===== src/rtl/sigmoid_rr_scheduler_if.sv =====
// Requester-side bundle: operand handshake toward the scheduler and the shared result bus back.
interface sigmoid_rr_scheduler_if #(
  parameter int N_REQ = 4,
  parameter int DW    = 16
);
  logic [N_REQ-1:0]    req_valid;
  logic [N_REQ-1:0]    req_ready;
  logic [N_REQ*DW-1:0] req_data;
  logic [N_REQ-1:0]    resp_valid;
  logic [DW-1:0]       resp_data;

  modport master (
    output req_valid, req_data,
    input  req_ready, resp_valid, resp_data
  );

  modport slave (
    input  req_valid, req_data,
    output req_ready, resp_valid, resp_data
  );
endinterface


===== src/rtl/sigmoid_rr_scheduler.sv =====
// Round-robin front end sharing one pipelined sigmoid datapath between N_REQ requesters,
// with a requester-ID tag line matched to the datapath latency and a sticky alignment check.
module sigmoid_rr_scheduler #(
  parameter int N_REQ   = 4,
  parameter int LATENCY = 5,
  parameter int DW      = 16
) (
  input  logic                  clk,
  input  logic                  rst,
  input  logic                  enable,
  sigmoid_rr_scheduler_if.slave req_if,
  output logic                  sig_valid_in,
  output logic [DW-1:0]         sig_data_in,
  input  logic                  sig_valid_out,
  input  logic [DW-1:0]         sig_data_out,
  output logic                  busy,
  output logic                  align_err
);

  localparam int IDW = $clog2(N_REQ);
  localparam int CW  = $clog2(LATENCY + 3);

  typedef struct packed {
    logic           v;
    logic [IDW-1:0] id;
  } tag_t;

  logic [IDW-1:0]   r_last;
  logic [IDW-1:0]   w_winner;
  logic [IDW-1:0]   w_idx;
  logic             w_found;
  logic [N_REQ-1:0] w_grant;
  logic             w_hs;
  logic [DW-1:0]    w_win_data;

  logic             r_sig_valid_in;
  logic [DW-1:0]    r_sig_data_in;
  tag_t             r_tag [0:LATENCY];
  tag_t             w_tag_out;
  logic             w_capture;
  logic             w_mismatch;
  logic             w_drop;

  logic [N_REQ-1:0] r_resp_valid;
  logic [DW-1:0]    r_resp_data;
  logic             r_align_err;
  logic [CW-1:0]    r_cnt;
  logic             w_dec;

  // Search starts one past the last winner, so the previous winner has lowest priority.
  always_comb begin
    w_found  = 1'b0;
    w_winner = '0;
    w_idx    = '0;
    for (int unsigned k = 1; k <= N_REQ; k++) begin
      w_idx = IDW'((32'(r_last) + k) % 32'(N_REQ));
      if (!w_found && req_if.req_valid[w_idx]) begin
        w_found  = 1'b1;
        w_winner = w_idx;
      end
    end
  end

  always_comb begin
    w_grant = '0;
    if (rst && enable && w_found) begin
      w_grant[w_winner] = 1'b1;
    end
  end

  assign w_hs             = |w_grant;
  assign w_win_data       = req_if.req_data[w_winner*DW +: DW];
  assign req_if.req_ready = w_grant;

  always_ff @(posedge clk or negedge rst) begin
    if (!rst) begin
      r_last         <= IDW'(N_REQ - 1);
      r_sig_valid_in <= 1'b0;
      r_sig_data_in  <= '0;
    end else begin
      r_sig_valid_in <= w_hs;
      if (w_hs) begin
        r_last        <= w_winner;
        r_sig_data_in <= w_win_data;
      end
    end
  end

  assign sig_valid_in = r_sig_valid_in;
  assign sig_data_in  = r_sig_data_in;

  // Stage 0 loads alongside sig_valid_in; LATENCY further stages bring the tag out
  // in the same cycle the datapath presents sig_valid_out.
  always_ff @(posedge clk or negedge rst) begin
    if (!rst) begin
      for (int unsigned i = 0; i <= LATENCY; i++) begin
        r_tag[i] <= '0;
      end
    end else begin
      r_tag[0] <= '{v: w_hs, id: w_winner};
      for (int unsigned i = 1; i <= LATENCY; i++) begin
        r_tag[i] <= r_tag[i-1];
      end
    end
  end

  assign w_tag_out  = r_tag[LATENCY];
  assign w_capture  = w_tag_out.v & sig_valid_out;
  assign w_mismatch = w_tag_out.v ^ sig_valid_out;
  assign w_drop     = w_tag_out.v & ~sig_valid_out;

  always_ff @(posedge clk or negedge rst) begin
    if (!rst) begin
      r_resp_valid <= '0;
      r_resp_data  <= '0;
      r_align_err  <= 1'b0;
    end else begin
      r_resp_valid <= '0;
      if (w_capture) begin
        r_resp_valid <= N_REQ'(1) << w_tag_out.id;
        r_resp_data  <= sig_data_out;
      end
      if (w_mismatch) begin
        r_align_err <= 1'b1;
      end
    end
  end

  assign req_if.resp_valid = r_resp_valid;
  assign req_if.resp_data  = r_resp_data;
  assign align_err         = r_align_err;

  // Only a lost tagged op retires early; a stray datapath valid owns no count.
  assign w_dec = (|r_resp_valid) | w_drop;

  always_ff @(posedge clk or negedge rst) begin
    if (!rst) begin
      r_cnt <= '0;
    end else if (w_hs && !w_dec) begin
      r_cnt <= r_cnt + CW'(1);
    end else if (!w_hs && w_dec) begin
      r_cnt <= r_cnt - CW'(1);
    end
  end

  assign busy = (r_cnt != '0);

endmodule


===== src/flat_wrapper.sv =====
// flat-port wrapper written by rule: the top's interface ports become plain ports
module sigmoid_rr_scheduler_flat 
#(
  parameter int N_REQ   = 4,
  parameter int LATENCY = 5,
  parameter int DW      = 16
)
  (clk, rst, enable, sig_valid_in, sig_data_in, sig_valid_out, sig_data_out, busy, align_err, req_if_req_valid, req_if_req_data, req_if_req_ready, req_if_resp_valid, req_if_resp_data);
  sigmoid_rr_scheduler_if #(.N_REQ(N_REQ), .DW(DW)) req_if_i ();
  input  logic clk;
  input  logic rst;
  input  logic enable;
  output logic sig_valid_in;
  output logic [DW-1:0] sig_data_in;
  input  logic sig_valid_out;
  input  logic [DW-1:0] sig_data_out;
  output logic busy;
  output logic align_err;
  input wire logic [$bits(req_if_i.req_valid)-1:0] req_if_req_valid;
  input wire logic [$bits(req_if_i.req_data)-1:0] req_if_req_data;
  output wire logic [$bits(req_if_i.req_ready)-1:0] req_if_req_ready;
  output wire logic [$bits(req_if_i.resp_valid)-1:0] req_if_resp_valid;
  output wire logic [$bits(req_if_i.resp_data)-1:0] req_if_resp_data;
  assign req_if_i.req_valid = req_if_req_valid;
  assign req_if_i.req_data = req_if_req_data;
  assign req_if_req_ready = req_if_i.req_ready;
  assign req_if_resp_valid = req_if_i.resp_valid;
  assign req_if_resp_data = req_if_i.resp_data;
  sigmoid_rr_scheduler #(.N_REQ(N_REQ), .LATENCY(LATENCY), .DW(DW)) u_core (.clk(clk), .rst(rst), .enable(enable), .req_if(req_if_i), .sig_valid_in(sig_valid_in), .sig_data_in(sig_data_in), .sig_valid_out(sig_valid_out), .sig_data_out(sig_data_out), .busy(busy), .align_err(align_err));
endmodule

===== config.mk =====
export PLATFORM = asap7
export DESIGN_NAME = sigmoid_rr_scheduler_flat
export DESIGN_NICKNAME = d
export VERILOG_FILES = /design/src/rtl/sigmoid_rr_scheduler_if.sv /design/src/rtl/sigmoid_rr_scheduler.sv /design/src/flat_wrapper.sv
export SDC_FILE = /design/constraint.sdc
export NUM_CORES = 1
export LEC_CHECK = 0
export ABC_AREA = 1
export BUFFER_PORTS_ARGS = -buffer_cell BUFx4_ASAP7_75t_R
export CORE_MARGIN = 1.2
export CORE_UTILIZATION = 48
export CORNER = BC
export CTS_CLUSTER_DIAMETER = 5
export DETAILED_ROUTE_END_ITERATION = 7
export GPL_TIMING_DRIVEN = 0
export PLACE_DENSITY = 0.76
export SLEW_MARGIN = 15
export SYNTH_ARGS = -nofsm -noshare
export SYNTH_HDL_FRONTEND = slang
export SYNTH_SLANG_ARGS = --single-unit
export TNS_END_PERCENT = 30

===== constraint.sdc =====
# times in ps, capacitances in fF
create_clock -name clk -period 285 [get_ports clk]
set_clock_uncertainty 20 [all_clocks]
set_input_delay 42.75 -clock clk [delete_from_list [all_inputs] [get_ports clk]]
set_output_delay 42.75 -clock clk [all_outputs]
set_load 5 [all_outputs]

===== asap7_excerpts/config.mk =====
# Some lines of asap7/config.mk
# The design's config.mk overrides what is set with ?=.
export DONT_USE_CELLS          = *x1p*_ASAP7* *xp*_ASAP7*
export DONT_USE_CELLS          += SDF* ICG*
export IO_PLACER_H             ?= M4
export IO_PLACER_V             ?= M5
export MIN_ROUTING_LAYER       ?= M2
export MIN_CLK_ROUTING_LAYER   ?= M4
export MAX_ROUTING_LAYER       ?= M7

===== asap7_excerpts/tech.lef =====
# Some lines of asap7/lef/asap7_tech_1x_201209.lef
LAYER M2
  TYPE ROUTING ;
  DIRECTION HORIZONTAL ;
  WIDTH 0.018 ;
  PITCH 0.045 0.036 ;
END M2
LAYER M3
  TYPE ROUTING ;
  DIRECTION VERTICAL ;
  PITCH 0.036 ;
  WIDTH 0.018 ;
END M3
LAYER M4
  TYPE ROUTING ;
  DIRECTION HORIZONTAL ;
  PITCH 0.048 ;
  WIDTH 0.024 ;
END M4
LAYER M5
  TYPE ROUTING ;
  DIRECTION VERTICAL ;
  PITCH 0.048 ;
  WIDTH 0.024 ;
END M5
LAYER M6
  TYPE ROUTING ;
  DIRECTION HORIZONTAL ;
  PITCH 0.064 ;
  WIDTH 0.032 ;
END M6
LAYER M7
  TYPE ROUTING ;
  DIRECTION VERTICAL ;
  PITCH 0.064 ;
  WIDTH 0.032 ;
  TYPE ROUTING ;
  DIRECTION VERTICAL ;
END M7
# Some lines of asap7/lef/asap7sc7p5t_28_R_1x_220121a.lef
SITE asap7sc7p5t
  CLASS CORE ;
  SIZE 0.054 BY 0.270 ;
END asap7sc7p5t

===== asap7_excerpts/setRC.tcl =====
# Some lines of asap7/setRC.tcl
# kohm/um and fF/um, for estimates until the routed wires are extracted.
set_layer_rc -layer M2 -resistance 4.62311E-02 -capacitance 1.84542E-01
set_layer_rc -layer M3 -resistance 3.63251E-02 -capacitance 1.53955E-01
set_layer_rc -layer M4 -resistance 2.03083E-02 -capacitance 1.89434E-01
set_layer_rc -layer M5 -resistance 1.93005E-02 -capacitance 1.71593E-01
set_layer_rc -layer M6 -resistance 1.18619E-02 -capacitance 1.76146E-01
set_layer_rc -layer M7 -resistance 1.25311E-02 -capacitance 1.47030E-01
set_wire_rc -signal -resistance 3.23151E-02 -capacitance 1.73323E-01
set_wire_rc -clock -resistance 5.13971E-02 -capacitance 1.44549E-01

===== asap7_excerpts/cells.lib =====
/* Parts of the Liberty data used for synthesis and timing (excerpt, values as in the source). It
   holds, for a selection of cell families, the type with the most total area after synthesis of the
   first run. It also covers part of the worst setup path after synthesis of the first run. Delay
   tables are given for some arcs of that path, cut to the rows and columns near its slews and
   loads. All files have the units and conditions of the first. Everything else is left out. */
/* asap7/lib/NLDM/asap7sc7p5t_AO_RVT_FF_nldm_211120.lib.gz */
library (asap7sc7p5t_AO_RVT_FF_nldm_211120) {
  delay_model : table_lookup;
  capacitive_load_unit (1,ff);
  leakage_power_unit : "1pW";
  time_unit : "1ps";
  voltage_unit : "1V";
  input_threshold_pct_fall : 50;
  input_threshold_pct_rise : 50;
  nom_temperature : 0;
  nom_voltage : 0.77;
  output_threshold_pct_fall : 50;
  output_threshold_pct_rise : 50;
  slew_lower_threshold_pct_fall : 10;
  slew_lower_threshold_pct_rise : 10;
  slew_upper_threshold_pct_fall : 90;
  slew_upper_threshold_pct_rise : 90;
  operating_conditions (PVT_0P77V_0C) {
    process : 1;
    temperature : 0;
    voltage : 0.77;
  }
  cell (AOI21x1_ASAP7_75t_R) {
    area : 0.11664;
    leakage_power () {
      value : 80.7926;
    }
    pin (Y) {
      direction : output;
      function : "(!A1 * !B) + (!A2 * !B)";
      max_capacitance : 23.04;
    }
    pin (A1) {
      direction : input;
      capacitance : 1.23979;
    }
    pin (A2) {
      direction : input;
      capacitance : 1.08977;
    }
    pin (B) {
      direction : input;
      capacitance : 1.24162;
    }
  }
}
/* asap7/lib/NLDM/asap7sc7p5t_INVBUF_RVT_FF_nldm_220122.lib.gz */
library (asap7sc7p5t_INVBUF_RVT_FF_nldm_211120) {
  lu_table_template (delay_template_7x7_x1) {
    variable_1 : input_net_transition;
    variable_2 : total_output_net_capacitance;
  }
  cell (BUFx6f_ASAP7_75t_R) {
    area : 0.1458;
    pin (Y) {
      direction : output;
      function : "A";
      max_capacitance : 184.32;
      timing () {
        related_pin : "A";
        timing_sense : positive_unate;
        timing_type : combinational;
        cell_rise (delay_template_7x7_x1) {
          index_1 ("10, 20");
          index_2 ("5.76, 11.52");
          values ( \
            "14.4453, 17.3573", \
            "17.0001, 19.9247" \
          );
        }
      }
    }
    pin (A) {
      direction : input;
      capacitance : 1.33316;
    }
  }
  cell (INVx1_ASAP7_75t_R) {
    area : 0.04374;
    leakage_power () {
      value : 32.6162;
    }
    pin (Y) {
      direction : output;
      function : "!A";
      max_capacitance : 46.08;
    }
    pin (A) {
      direction : input;
      capacitance : 0.683716;
    }
  }
}
/* asap7/lib/NLDM/asap7sc7p5t_OA_RVT_FF_nldm_211120.lib.gz */
library (asap7sc7p5t_OA_RVT_FF_nldm_211120) {
  lu_table_template (delay_template_7x7_x1) {
    variable_1 : input_net_transition;
    variable_2 : total_output_net_capacitance;
  }
  cell (OAI21x1_ASAP7_75t_R) {
    area : 0.11664;
    leakage_power () {
      value : 91.5746;
    }
    pin (Y) {
      direction : output;
      function : "(!A1 * !A2) + (!B)";
      max_capacitance : 46.08;
      timing () {
        related_pin : "A1";
        timing_sense : negative_unate;
        timing_type : combinational;
        cell_rise (delay_template_7x7_x1) {
          index_1 ("5, 10");
          index_2 ("1.44, 2.88, 5.76");
          values ( \
            "9.54004, 13.247, 20.5936", \
            "11.0154, 14.7337, 22.0504" \
          );
        }
      }
    }
    pin (A1) {
      direction : input;
      capacitance : 1.23921;
    }
    pin (A2) {
      direction : input;
      capacitance : 1.07892;
    }
    pin (B) {
      direction : input;
      capacitance : 1.37889;
    }
  }
}
/* asap7/lib/NLDM/asap7sc7p5t_SIMPLE_RVT_FF_nldm_211120.lib.gz */
library (asap7sc7p5t_SIMPLE_RVT_FF_nldm_250407) {
  lu_table_template (delay_template_7x7) {
    variable_1 : input_net_transition;
    variable_2 : total_output_net_capacitance;
  }
  cell (AND2x2_ASAP7_75t_R) {
    area : 0.08748;
    pin (Y) {
      direction : output;
      function : "(A * B)";
      max_capacitance : 92.16;
      timing () {
        related_pin : "A";
        timing_sense : positive_unate;
        timing_type : combinational;
        cell_rise (delay_template_7x7) {
          index_1 ("5, 10, 20, 40");
          index_2 ("1.44, 2.88, 5.76");
          values ( \
            "14.6598, 17.17, 21.5001", \
            "15.6383, 18.1461, 22.4705", \
            "17.3846, 19.9057, 24.2429", \
            "19.8962, 22.4671, 26.8813" \
          );
        }
      }
    }
    pin (A) {
      direction : input;
      capacitance : 0.565527;
    }
    pin (B) {
      direction : input;
      capacitance : 0.577011;
    }
  }
  cell (NAND2x1_ASAP7_75t_R) {
    area : 0.08748;
    cell_leakage_power : 73.0228;
    leakage_power () {
      value : 73.0228;
    }
    pin (Y) {
      direction : output;
      function : "(!A) + (!B)";
      max_capacitance : 46.08;
    }
    pin (A) {
      direction : input;
      capacitance : 1.07898;
    }
    pin (B) {
      direction : input;
      capacitance : 1.08055;
    }
  }
  cell (NAND3x1_ASAP7_75t_R) {
    area : 0.16038;
    pin (Y) {
      direction : output;
      function : "(!A) + (!B) + (!C)";
      max_capacitance : 46.08;
      timing () {
        related_pin : "A";
        timing_sense : negative_unate;
        timing_type : combinational;
        cell_rise (delay_template_7x7) {
          index_1 ("20, 40, 80");
          index_2 ("1.44, 2.88");
          values ( \
            "13.8669, 18.2093", \
            "18.2424, 23.8799", \
            "24.7138, 32.1917" \
          );
        }
      }
    }
    pin (A) {
      direction : input;
      capacitance : 1.42068;
    }
    pin (B) {
      direction : input;
      capacitance : 1.38196;
    }
    pin (C) {
      direction : input;
      capacitance : 1.33341;
    }
  }
  cell (NOR2x2_ASAP7_75t_R) {
    area : 0.1458;
    pin (Y) {
      direction : output;
      function : "(!A * !B)";
      max_capacitance : 92.16;
      timing () {
        related_pin : "B";
        timing_sense : negative_unate;
        timing_type : combinational;
        cell_fall (delay_template_7x7) {
          index_1 ("10, 20, 40");
          index_2 ("2.88, 5.76, 11.52, 23.04");
          values ( \
            "9.18673, 12.7118, 19.545, 33.0224", \
            "11.553, 15.7468, 22.679, 36.2024", \
            "14.6501, 20.1329, 28.7236, 42.6161" \
          );
        }
      }
    }
    pin (A) {
      direction : input;
      capacitance : 2.10831;
    }
    pin (B) {
      direction : input;
      capacitance : 2.22658;
    }
  }
}
/* asap7/lib/NLDM/asap7sc7p5t_SEQ_RVT_FF_nldm_220123.lib */
library (asap7sc7p5t_SEQ_RVT_FF_nldm_220123) {
  lu_table_template (delay_template_7x7) {
    variable_1 : input_net_transition;
    variable_2 : total_output_net_capacitance;
  }
  cell (DFFASRHQNx1_ASAP7_75t_R) {
    area : 0.37908;
    leakage_power () {
      value : 190.671;
    }
    pin (QN) {
      direction : output;
      function : "IQN";
      max_capacitance : 46.08;
      timing () {
        related_pin : "CLK";
        timing_sense : non_unate;
        timing_type : rising_edge;
        cell_fall (delay_template_7x7) {
          index_1 ("5, 10, 20");
          index_2 ("0.72, 1.44, 2.88");
          values ( \
            "36.5224, 40.4407, 46.7566", \
            "38.0546, 41.9779, 48.2945", \
            "40.8568, 44.7739, 51.0991" \
          );
        }
      }
    }
    pin (CLK) {
      direction : input;
      capacitance : 0.503152;
    }
    pin (D) {
      direction : input;
      capacitance : 0.623429;
    }
    pin (RESETN) {
      direction : input;
      capacitance : 0.802909;
    }
    pin (SETN) {
      direction : input;
      capacitance : 1.16446;
    }
    ff (IQN,IQNN) {
      clear : "!SETN";
      clocked_on : "CLK";
      next_state : "!D";
      preset : "!RESETN";
    }
  }
}

Yosys cells after proc, flatten, opt, wreduce, memory -nomap -nowiden
Index checks and enable logic that the tools add are counted.
{"block": "word_totals", "ff_bits": 60, "input_bits": 88, "out_inout_bits": 43, "word_cells": 76}
{"block": "classes", "addsub": 6, "n_lt_le_gt_ge": 6, "n_shift": 2, "mux": 22, "bitwise_logic": 5, "n_reduce_logical": 17}
{"op": "$shiftx 64x7->16", "count": 1}
{"op": "$lt 2x3->1 const B", "count": 5}
{"op": "$mux 1", "count": 9}
{"op": "$bmux 1 s2", "count": 4}
{"op": "$logic_and 1x1->1", "count": 8}
{"op": "$mux 2", "count": 4}
{"op": "$mux 4", "count": 2}
{"op": "$reduce_or 4->1", "count": 2}
{"op": "$mux 3", "count": 2}
{"op": "$logic_not 1->1", "count": 5}
{"op": "$add 2x1->2 const B", "count": 2}
{"op": "$add 2x2->2 const B", "count": 2}
{"op": "$shl 1x2->4 const A", "count": 1}
{"op": "$add 3x1->3 const B", "count": 1}
{"op": "$reduce_bool 3->1", "count": 1}
{"op": "$sub 3x1->3 const B", "count": 1}
{"op": "$and 1x1->1", "count": 2}
{"op": "$demux 1 s2", "count": 1}
{"op": "$ge 2x1->1 const B", "count": 1}
{"op": "$reduce_bool 2->1", "count": 1}
{"op": "$not 1->1", "count": 1}
{"op": "$or 1x1->1", "count": 1}
{"op": "$xor 1x1->1", "count": 1}

Longest topological paths before layout
Gate-level depths: netlist of the first run.
{"block": "logic_depth", "word_depth": 23, "mapped_depth": 14, "depth_no_buf": 12}

Worst setup path before layout of the first run
Ideal clock, no wire load.
{"block": "synth_timing", "path_kind": "flip-flop to output port", "start": "reg u_core.r_last[0]", "end": "out req_if_req_ready[1]", "arrival_time_ps": 244.3, "required_ps": 222.2, "path_slack_ps": -22.1, "path_stages_with_launch": 12, "n_path_buf": 4, "cell_sequence": "DFFASRHQNx1 > BUFx6f > BUFx12f > OAI21x1 > NAND2x1 > NAND3x1 > NOR2x2 > AOI21x1 > BUFx6f > BUFx4f > AND2x2 > AND3x1"}
{"block": "synth_between", "elab_chain_cells": 18, "word_cells_on_any_way": 33, "classes_between": "add/sub (4); order compare (2); mux (19); reduce/logical (8)"}
{"item": "from (decl)", "line_no": "sigmoid_rr_scheduler.sv:28", "source": "logic [IDW-1:0] r_last;"}
{"item": "from (signal assigned)", "line_no": "sigmoid_rr_scheduler.sv:77", "source": "r_last <= IDW'(N_REQ - 1);"}
{"item": "from (signal assigned)", "line_no": "sigmoid_rr_scheduler.sv:83", "source": "r_last <= w_winner;"}
{"item": "$add 2x1->2", "line_no": "sigmoid_rr_scheduler.sv:56", "source": "w_idx = IDW'((32'(r_last) + k) % 32'(N_REQ));"}
{"item": "$bmux 1 s2", "line_no": "sigmoid_rr_scheduler.sv:57", "source": "if (!w_found && req_if.req_valid[w_idx]) begin"}
{"item": "$mux 1 (not written as such)", "line_no": "sigmoid_rr_scheduler.sv:57"}
{"item": "$mux 1", "line_no": "sigmoid_rr_scheduler.sv:57"}
{"item": "$logic_not 1->1", "line_no": "sigmoid_rr_scheduler.sv:57"}
{"item": "$logic_and 1x1->1", "line_no": "sigmoid_rr_scheduler.sv:57"}
{"item": "$mux 1", "line_no": "sigmoid_rr_scheduler.sv:57"}
{"item": "$logic_not 1->1", "line_no": "sigmoid_rr_scheduler.sv:57"}
{"item": "(+2 left out)"}
{"item": "$logic_not 1->1", "line_no": "sigmoid_rr_scheduler.sv:57"}
{"item": "$logic_and 1x1->1", "line_no": "sigmoid_rr_scheduler.sv:57"}
{"item": "$mux 2", "line_no": "sigmoid_rr_scheduler.sv:57"}
{"item": "$lt 2x3->1 (not written as such) / $ge 2x1->1 (equally long branches)", "line_no": "sigmoid_rr_scheduler.sv:67", "source": "w_grant[w_winner] = 1'b1;"}
{"item": "$logic_and 1x1->1 (not written as such)", "line_no": "sigmoid_rr_scheduler.sv:67"}
{"item": "$mux 1 (not written as such)", "line_no": "sigmoid_rr_scheduler.sv:67"}
{"item": "$demux 1 s2", "line_no": "sigmoid_rr_scheduler.sv:67"}
{"item": "$mux 4 (*)", "line_no": "sigmoid_rr_scheduler.sv:66", "source": "if (rst && enable && w_found) begin"}
{"item": "to (decl)", "line_no": "flat_wrapper.sv:21", "source": "output wire logic [$bits(req_if_i.req_ready)-1:0] req_if_req_ready;"}
Mark *: on every way between the ends. The rest lies on a longest branch, timed or not. The select of a mux whose other input is x is not followed.

Worst setup path in the final report of the first run
Same ends and word-level chain as after synthesis.

Cells and area after synthesis of the first run, for the excerpt's cell types
{"cell": "DFFASRHQNx1", "count": 60, "total_area_um2": 22.745}
{"cell": "NAND2x1", "count": 65, "total_area_um2": 5.686}
{"cell": "AOI21x1", "count": 44, "total_area_um2": 5.132}
{"cell": "INVx1", "count": 115, "total_area_um2": 5.030}
{"cell": "OAI21x1", "count": 23, "total_area_um2": 2.683}
{"cell": "AND2x2", "count": 21, "total_area_um2": 1.837}
{"cell": "NAND3x1", "count": 10, "total_area_um2": 1.604}
{"cell": "BUFx6f", "count": 3, "total_area_um2": 0.437}
{"cell": "NOR2x2", "count": 2, "total_area_um2": 0.292}
{"cell": "types not in the excerpt (19)", "count": 102, "total_area_um2": 9.929}
{"cell": "all cells", "count": 445, "total_area_um2": 55.375}

Worst setup path after synthesis of the first run, arc by arc
Ideal clock, no wire load.
{"block": "synth_launch", "path_kind": "flip-flop to output port", "launch_clk_at_ps": 0.0}
{"cell": "DFFASRHQNx1", "pins": "CLK to QN", "edges": "rise to fall", "input_transition_ps": 0.0, "output_load_fF": 1.33, "cell_delay_ps": 38.3, "out_arrival_ps": 38.3}
{"cell": "BUFx6f", "pins": "A to Y", "edges": "fall to fall", "input_transition_ps": 18.3, "output_load_fF": 8.05, "cell_delay_ps": 18.6, "out_arrival_ps": 57.0}
{"cell": "BUFx12f", "pins": "A to Y", "edges": "fall to fall", "input_transition_ps": 10.5, "output_load_fF": 12.64, "cell_delay_ps": 16.0, "out_arrival_ps": 73.0}
{"cell": "OAI21x1", "pins": "A1 to Y", "edges": "fall to rise", "input_transition_ps": 9.9, "output_load_fF": 3.24, "cell_delay_ps": 15.6, "out_arrival_ps": 88.6}
{"cell": "NAND2x1", "pins": "B to Y", "edges": "rise to fall", "input_transition_ps": 24.7, "output_load_fF": 3.75, "cell_delay_ps": 16.6, "out_arrival_ps": 105.3}
{"cell": "NAND3x1", "pins": "A to Y", "edges": "fall to rise", "input_transition_ps": 22.9, "output_load_fF": 2.23, "cell_delay_ps": 17.0, "out_arrival_ps": 122.2}
{"cell": "NOR2x2", "pins": "B to Y", "edges": "rise to fall", "input_transition_ps": 23.4, "output_load_fF": 9.17, "cell_delay_ps": 20.8, "out_arrival_ps": 143.0}
{"cell": "AOI21x1", "pins": "B to Y", "edges": "fall to rise", "input_transition_ps": 28.6, "output_load_fF": 1.33, "cell_delay_ps": 15.2, "out_arrival_ps": 158.1}
{"cell": "BUFx6f", "pins": "A to Y", "edges": "rise to rise", "input_transition_ps": 18.3, "output_load_fF": 10.46, "cell_delay_ps": 18.9, "out_arrival_ps": 177.1}
{"cell": "BUFx4f", "pins": "A to Y", "edges": "rise to rise", "input_transition_ps": 14.1, "output_load_fF": 10.34, "cell_delay_ps": 20.5, "out_arrival_ps": 197.6}
{"cell": "AND2x2", "pins": "A to Y", "edges": "rise to rise", "input_transition_ps": 18.6, "output_load_fF": 1.28, "cell_delay_ps": 16.9, "out_arrival_ps": 214.5}
{"cell": "AND3x1", "pins": "A to Y", "edges": "rise to rise", "input_transition_ps": 8.5, "output_load_fF": 5.00, "cell_delay_ps": 29.9, "out_arrival_ps": 244.3}
{"block": "synth_capture", "arrival_time_ps": 244.3, "required_ps": 222.2, "path_slack_ps": -22.1}

==> load_flow_metrics.sql, run 1 <==
INSERT INTO impl_metrics (metric_group, metric, value, unit) VALUES
('run_status', 'status', 'finished with violations', ''),
('run_status', 'violations_in_the_final_reports', 'negative setup slack', ''),
('clock_tree', 'cts_buffer_depth', '2', ''),
('clock_tree', 'clk-insertion-delay-late', '46', 'ps'),
('final_layout', 'nets', '770', ''),
('floorplanning', 'ios', '131', ''),
('worst_setup_path', 'worst_path_class_setup', 'flip-flop to primary output', ''),
('final_layout', 'fin_util', '71.45', '%'),
('synthesis', 'synth.cell_area', '55.38', 'um^2'),
('worst_setup_path', 'timing.critical_path.arrival', '280', 'ps'),
('global_routing', 'grt_pass1_vias', '4402', ''),
('synthesis', 'post_synthesis_register_bit_count', '60', ''),
('worst_setup_path', 'slowest_stage_delay_cp', '44', 'ps'),
('timing', 'final.min_clock_period', '343.2', 'ps'),
('worst_setup_path', 'startpoint_type', 'flip-flop', ''),
('synthesis', 'synthCells', '445', ''),
('worst_setup_path', 'critPathSlowestCell', 'DFFASRHQNx1', ''),
('global_routing', 'grt_max_degree', '42', ''),
('placement', 'gp_congestion', '0.5495', ''),
('worst_setup_path', 'crit_path_frequent_cell', 'BUFx6f', ''),
('placement', 'io_buffer_count', '130', ''),
('timing', 'max_slew_margin', '56.32', '%'),
('clock_tree', 'tritoncts', 'built', ''),
('worst_setup_path', 'endpoint_kind_of_the_worst_setup_timing_path', 'primary output', ''),
('run', 'max_cap_viols', '0', ''),
('route', 'remaining_drc_errors', '0', ''),
('placement', 'hpwl', '944.6', 'um'),
('worst_setup_path', 'timing.critical_path.cells', 'BUFx6f -> BUFx12f -> BUFx6f -> OAI21x1 -> NOR2x1 -> AOI21x1 -> NOR2x2 -> AOI21x1 -> BUFx6f -> BUFx12f -> AND2x4 -> AND3x4 -> BUFx6f', ''),
('timing', 'fin_setup_tns', '-189.0', 'ps'),
('final_layout', 'layout.cells.most_common_list', 'BUFx4, INVx1, NAND2x1', ''),
('worst_setup_path', 'path_max_fanout', '8', ''),
('route', 'wire_length_per_cell_after_detailed_routing', '1.638', 'um'),
('route', 'via_per_inst', '5.731', ''),
('power_and_ir_drop', 'total_chip_power', '2.638', 'mW'),
('timing', 'worst_hold_slack', '3.530', 'ps'),
('synthesis', 'ys_warn_count', '1', ''),
('floorplanning', 'floorplan.initialDensity', '49.18', '%'),
('route', 'drt_pass1_iterations', '3', ''),
('timing', 'post-route-worst-setup-slack', '-58.21', 'ps'),
('clock_tree', 'cts_root_buf', 'BUFx4', ''),
('timing', 'finalHoldViolCount', '0', ''),
('global_routing', 'grt_pass1_wl', '2.079', 'mm'),
('final_layout', 'mostFrequentLayoutCell', 'BUFx4', ''),
('route', 'vias', '4384', ''),
('timing', 'setup_viol_count_final', '4', ''),
('final_layout', 'number_of_fillers_in_the_final_layout', '621', ''),
('timing', 'tightestPinTransition', '139.8', 'ps'),
('final_layout', 'area_delta_synth_final', '45.26', '%'),
('final_layout', 'post-route-cell-area', '80.44', 'um^2'),
('synthesis', 'yosysSeqAreaShare', '41.07', '%'),
('clock_tree', 'path_clk_slew', '16', 'ps'),
('route', 'final_wl', '1.253', 'mm'),
('floorplanning', 'placeableCoreArea', '112.6', 'um^2'),
('synthesis', 'post_synth.cell_area_avg', '0.1244', 'um^2'),
('final_layout', 'proportion_of_layout_cells_with_a_drive_suffix_above_1', '35.52', '%'),
('synthesis', 'synth_cell_type_count', '28', ''),
('floorplanning', 'num_rows', '39', ''),
('route', 'dr.first_iter.drc_count', '91', ''),
('power_and_ir_drop', 'power.static_leakage', '44.07', 'nW'),
('floorplanning', 'die_w', '13.14', 'um'),
('floorplanning', 'fp.dieArea', '172.7', 'um^2'),
('power_and_ir_drop', 'cellPowerDensity', '32800', 'nW/um^2'),
('final_layout', 'n_antenna_cell', '0', ''),
('timing', 'maxClockFrequency', '2914', 'MHz'),
('placement', 'placed_area', '73.98', 'um^2'),
('route', 'antenna_violating_nets_post_route', '0', ''),
('global_routing', 'grt_use_total', '9.079', '%'),
('min_path', 'hold_path.class', 'input pin to flip-flop', ''),
('clock_tree', 'numCtsBuffers', '9', ''),
('clock_tree', 'clock_tree.htree_level_count', '3', ''),
('floorplanning', 'chipHeight', '13.14', 'um'),
('global_routing', 'globalRoute.totalOverflow', '0', ''),
('timing', 'setup_repair_after_global_routing_missed_its_margin', 'yes', ''),
('clock_tree', 'cts.sinks', '60', ''),
('worst_setup_path', 'worstPathRequired', '222', 'ps'),
('timing', 'drv_slew', '0', ''),
('power_and_ir_drop', 'vdd.ir_drop.worst', '0.01486', 'V'),
('timing', 'layout_worst_path_cycle_share', '120.4', '%');
stage by stage:
step,std cells,worst slack (ps)
after CTS,749,-59.56
after global routing,765,-68.56
after global placement,712,-44.17
after floorplan,504,-11.00
after detailed placement,712,-43.33
final,765,-58.21
state kept, by name (all words and copies together), names as in the netlist:
register and cells:
u_core.r_cnt 3, u_core.sig_valid_in 1, u_core.r_last 2, u_core.req_if.resp_valid 4, u_core.align_err 1, u_core.req_if.resp_data 16
u_core.sig_data_in 16, u_core.r_tag 17
logic make-up after synthesis:
| family | synth area share, % |
|---|---|
| xor+xnor | 0.8689 |
| buf+inv | 13.03 |
| other cells | 0.07899 |
| simple gates | 27.07 |
| flops | 41.07 |
| compound gates | 17.88 |
worst paths after layout:
kind                                        from                         end  slack [ps]  depth (start not counted)
max in group asynchronous                    rst       u_core.sig_data_in[6]         185                          3
worst min register to register   u_core.r_tag[4]             u_core.r_tag[1]          10                          1
worst min-delay path             sig_data_out[7]  u_core.req_if.resp_data[7]           4                          3
min in group asynchronous                    rst      u_core.sig_data_in[15]           6                          3
worst max register to register  u_core.r_last[0]             u_core.r_cnt[2]        0.06                         13
worst max-delay path            u_core.r_last[0]         req_if_req_ready[1]         -58                         13
worst max-delay path, delay by kind of cell (launching register included):
family          cells  cell delay [ps]
compound gates      3               36
buf+inv             6               93
flops               1               44
simple gates        4               57
per-layer routing:
layer	routed length [um]	global-route usage (%)	up-vias
M7	0	0	-
M6	0	0	0
M5	68	3.683	0
M4	172	4.795	74
M3	596	17.21	296
M2	415	19.06	2262
M1	-	-	1752
synth_stat cells:
cell type    number  area share, %
INVx1           115            9.1
NAND2x1          65             10
DFFASRHQNx1      60             41
AOI21x1          44            9.3
AND3x1           23            3.6
OAI21x1          23            4.8
AND2x2           21            3.3
AO21x1           21            3.3
NOR2x1           18            2.8
BUFx2            10            1.3
NAND3x1          10            2.9
NOR3x1            8            2.3
BUFx3             5           0.79
BUFx6f            3           0.79
XOR2x2            3           0.87
INVx2             2           0.21
NAND2x2           2           0.53
NOR2x2            2           0.53
AND4x1            1           0.18
AOI22x1           1           0.26
BUFx12f           1           0.47
BUFx4f            1           0.21
INVx4             1           0.16
OA21x2            1           0.18
OR2x2             1           0.16
OR4x1             1           0.18
OR5x1             1           0.21
TIEHIx1           1          0.079
where the power goes:
group	internal (mW)	total (mW)	switching, mW
clock	0.162	0.279	0.117
combinational	0.799	1.84	1.04
sequential	0.466	0.520	0.0537
total	1.43	2.64	1.21
repair_timing:
item                                    in CTS  in global routing
pin swaps                                   10                 13
hold endpoints to repair                     8                  0
setup buffers                               18                 18
gates resized for setup                     25                 12
hold buffers                                 4                  0
endpoints found under the setup margin      15                 21
cell type report:
class | count | area, um^2 | share of cell area (%)
timing repair buffer | 169 | 17.23 | 21.42
tie | 60 | 2.624 | 3.263
multi-input combinational | 246 | 25.97 | 32.28
buffer | 18 | 2.318 | 2.882
inverter | 118 | 5.307 | 6.598
tap | 78 | 2.274 | 2.828
clock buffer | 14 | 1.808 | 2.248
sequential | 60 | 22.74 | 28.28
clock inverter | 2 | 0.1604 | 0.1994
No activity file was read; power rests on OpenSTA's default activity.
==> inputs of run 2 (changes only) <==
--- a/config.mk
+++ b/config.mk
@@ -14,6 +14,7 @@
 export DETAILED_ROUTE_END_ITERATION = 7
 export GPL_TIMING_DRIVEN = 0
 export PLACE_DENSITY = 0.76
+export SKIP_CTS_REPAIR_TIMING = 1
 export SLEW_MARGIN = 15
 export SYNTH_ARGS = -nofsm -noshare
 export SYNTH_HDL_FRONTEND = slang
==> run 2 against run 1 <==
The run still ends with negative setup slack unresolved. Cell area is 0.20% higher. Flip-flop and latch count stayed put. Clock-buffer cell count stayed put.
==> load_flow_metrics.sql, run 2 (synthesis gave the netlist of run 1 again) <==
INSERT INTO impl_metrics (metric_group, metric, value, unit) VALUES
('worst_setup_path', 'timing.critical_path.arrival', '284', 'ps'),
('timing', 'layout_worst_path_cycle_share', '121.7', '%'),
('run_status', 'violations_in_the_final_reports', 'negative setup slack', ''),
('timing', 'max_slew_margin', '59.62', '%'),
('power_and_ir_drop', 'cellPowerDensity', '33810', 'nW/um^2'),
('final_layout', 'mostFrequentLayoutCell', 'BUFx4', ''),
('global_routing', 'globalRoute.totalOverflow', '0', ''),
('clock_tree', 'clock_tree.htree_level_count', '3', ''),
('timing', 'post-route-worst-setup-slack', '-61.82', 'ps'),
('worst_setup_path', 'critPathBufInv', '6', ''),
('global_routing', 'grt_use_total', '8.585', '%'),
('worst_setup_path', 'timing.critical_path.max_delay_family', 'buffers and inverters', ''),
('worst_setup_path', 'worst_path_class_setup', 'flip-flop to primary output', ''),
('timing', 'final.min_clock_period', '346.8', 'ps'),
('floorplanning', 'floorplan.initialDensity', '49.18', '%'),
('clock_tree', 'clk-insertion-delay-late', '45', 'ps'),
('floorplanning', 'placeableCoreArea', '112.6', 'um^2'),
('power_and_ir_drop', 'total_chip_power', '2.725', 'mW'),
('route', 'remaining_drc_errors', '0', ''),
('route', 'drt-m2-wl', '430', 'um'),
('global_routing', 'grt_pass1_wl', '1.977', 'mm'),
('route', 'dr.first_iter.drc_count', '75', ''),
('clock_tree', 'tritoncts', 'built', ''),
('floorplanning', 'fp.dieArea', '172.7', 'um^2'),
('clock_tree', 'cts_root_buf', 'BUFx4', ''),
('timing', 'maxClockFrequency', '2883', 'MHz'),
('timing', 'drv_slew', '0', ''),
('worst_setup_path', 'worstPathRequired', '222', 'ps'),
('floorplanning', 'num_rows', '39', ''),
('worst_setup_path', 'endpoint_kind_of_the_worst_setup_timing_path', 'primary output', ''),
('clock_tree', 'cts.sinks', '60', ''),
('route', 'drt_pass1_iterations', '3', ''),
('placement', 'io_buffer_count', '130', ''),
('route', 'antenna_violating_nets_post_route', '0', ''),
('final_layout', 'layout.cells.most_common_list', 'BUFx4, INVx1, NAND2x1', ''),
('worst_setup_path', 'timing.critical_path.cells', 'BUFx6f -> BUFx12f -> OAI21x1 -> NAND2x1 -> NAND2x1 -> INVx1 -> AOI21x1 -> AOI21x1 -> BUFx6f -> BUFx12f -> AND2x4 -> AND3x4 -> BUFx6f', ''),
('route', 'wl_m4', '170', 'um'),
('final_layout', 'largest_reg_flops', '17', ''),
('route', 'topRoutingLayerUsed', 'M5', ''),
('timing', 'setup_viol_count_final', '8', ''),
('global_routing', 'grt_pass1_vias', '4270', ''),
('placement', 'gp_congestion', '0.5495', ''),
('worst_setup_path', 'startpoint_type', 'flip-flop', ''),
('clock_tree', 'cts_buffer_depth', '2', ''),
('route', 'via_per_inst', '5.746', ''),
('power_and_ir_drop', 'vdd.ir_drop.worst', '0.01402', 'V'),
('final_layout', 'proportion_of_layout_cells_with_a_drive_suffix_above_1', '35.93', '%'),
('power_and_ir_drop', 'power.static_leakage', '43.90', 'nW'),
('timing', 'tightestPinTransition', '129.2', 'ps'),
('route', 'vias', '4430', ''),
('clock_tree', 'path_clk_slew', '16', 'ps'),
('placement', 'placed_area', '73.98', 'um^2'),
('route', 'm3_wirelength', '579', 'um'),
('run_status', 'status', 'finished with violations', ''),
('worst_setup_path', 'critPathSlowestCell', 'DFFASRHQNx1', ''),
('worst_setup_path', 'slowest_stage_delay_cp', '43', 'ps'),
('floorplanning', 'ios', '131', ''),
('worst_setup_path', 'cp-startpoint', 'u_core.r_last[0]', ''),
('min_path', 'hold_path.class', 'input pin to async pin', ''),
('final_layout', 'number_of_fillers_in_the_final_layout', '626', ''),
('floorplanning', 'chipHeight', '13.14', 'um'),
('floorplanning', 'die_w', '13.14', 'um'),
('clock_tree', 'numCtsBuffers', '9', ''),
('worst_setup_path', 'crit_path_frequent_cell', 'BUFx6f', ''),
('final_layout', 'nets', '776', ''),
('run', 'max_cap_viols', '0', ''),
('final_layout', 'post-route-cell-area', '80.60', 'um^2'),
('route', 'wire_length_per_cell_after_detailed_routing', '1.616', 'um'),
('timing', 'setup_repair_after_global_routing_missed_its_margin', 'yes', ''),
('global_routing', 'grt_max_degree', '62', ''),
('final_layout', 'n_antenna_cell', '0', ''),
('worst_setup_path', 'path_max_fanout', '7', ''),
('route', 'final_wl', '1.246', 'mm'),
('worst_setup_path', 'reg_to_reg_start', 'u_core.r_last[0]', ''),
('final_layout', 'max_flop_register', 'u_core.r_tag', ''),
('final_layout', 'area_delta_synth_final', '45.55', '%'),
('timing', 'finalHoldViolCount', '0', ''),
('placement', 'hpwl', '944.6', 'um');
==> run 2: path summary, 6_finish.rpt <==
kind                                         endpoint  slack [ps]  cells after the start
setup / recovery                  req_if_req_ready[1]         -62                     13
hold / removal                       u_core.r_last[0]           2                      3
setup reg to reg               u_core.sig_data_in[10]         -11                     16
hold reg to reg                       u_core.r_tag[1]          10                      1
max in group asynchronous      u_core.sig_data_in[14]         189                      3
min in group clk           u_core.req_if.resp_data[7]           4                      3
==> run 2: area by class of cell <==
class	instances	area, um^2	share of cell area, %
tap	78	2.274	2.822
multi-input combinational	246	25.85	32.07
inverter	118	5.322	6.603
buffer	19	2.391	2.967
sequential	60	22.74	28.22
clock buffer	14	1.808	2.243
tie	60	2.624	3.256
clock inverter	2	0.1604	0.1990
timing repair buffer	174	17.42	21.62
==> run 2: through the flow <==
step                      utilization (%)  TNS, ps  hold slack [ps]  cells  worst slack, ps
after detailed placement            65.71   -235.0            11.56    712           -43.33
after global routing                71.59   -441.1            1.472    771           -73.21
after CTS                           67.46   -483.5           -1.940    728           -94.75
final                               71.59   -257.2            2.116    771           -61.82
after global placement              65.71   -241.0            11.29    712           -44.17
after floorplan                         -   -36.16           -3.042    504           -11.00
==> run 2: where the power goes <==
part / switching (mW) / internal, mW / total, mW
logic: 1.05 / 0.876 / 1.93
clock network: 0.116 / 0.162 / 0.278
registers: 0.0527 / 0.466 / 0.518
total: 1.22 / 1.50 / 2.72
==> run 2: tightest hold or removal path, cell delays in order <==
cell and delay (ps):
BUFx2 10, BUFx4 18, BUFx2 17
==> run 2: layer usage <==
| metal | vias to the layer above | global-route usage, % |
|---|---|---|
| M2 | 2308 | 18.02 |
| M7 | - | 0 |
| M1 | 1764 | - |
| M4 | 73 | 4.773 |
| M3 | 285 | 15.94 |
| M6 | 0 | 0 |
| M5 | 0 | 3.683 |
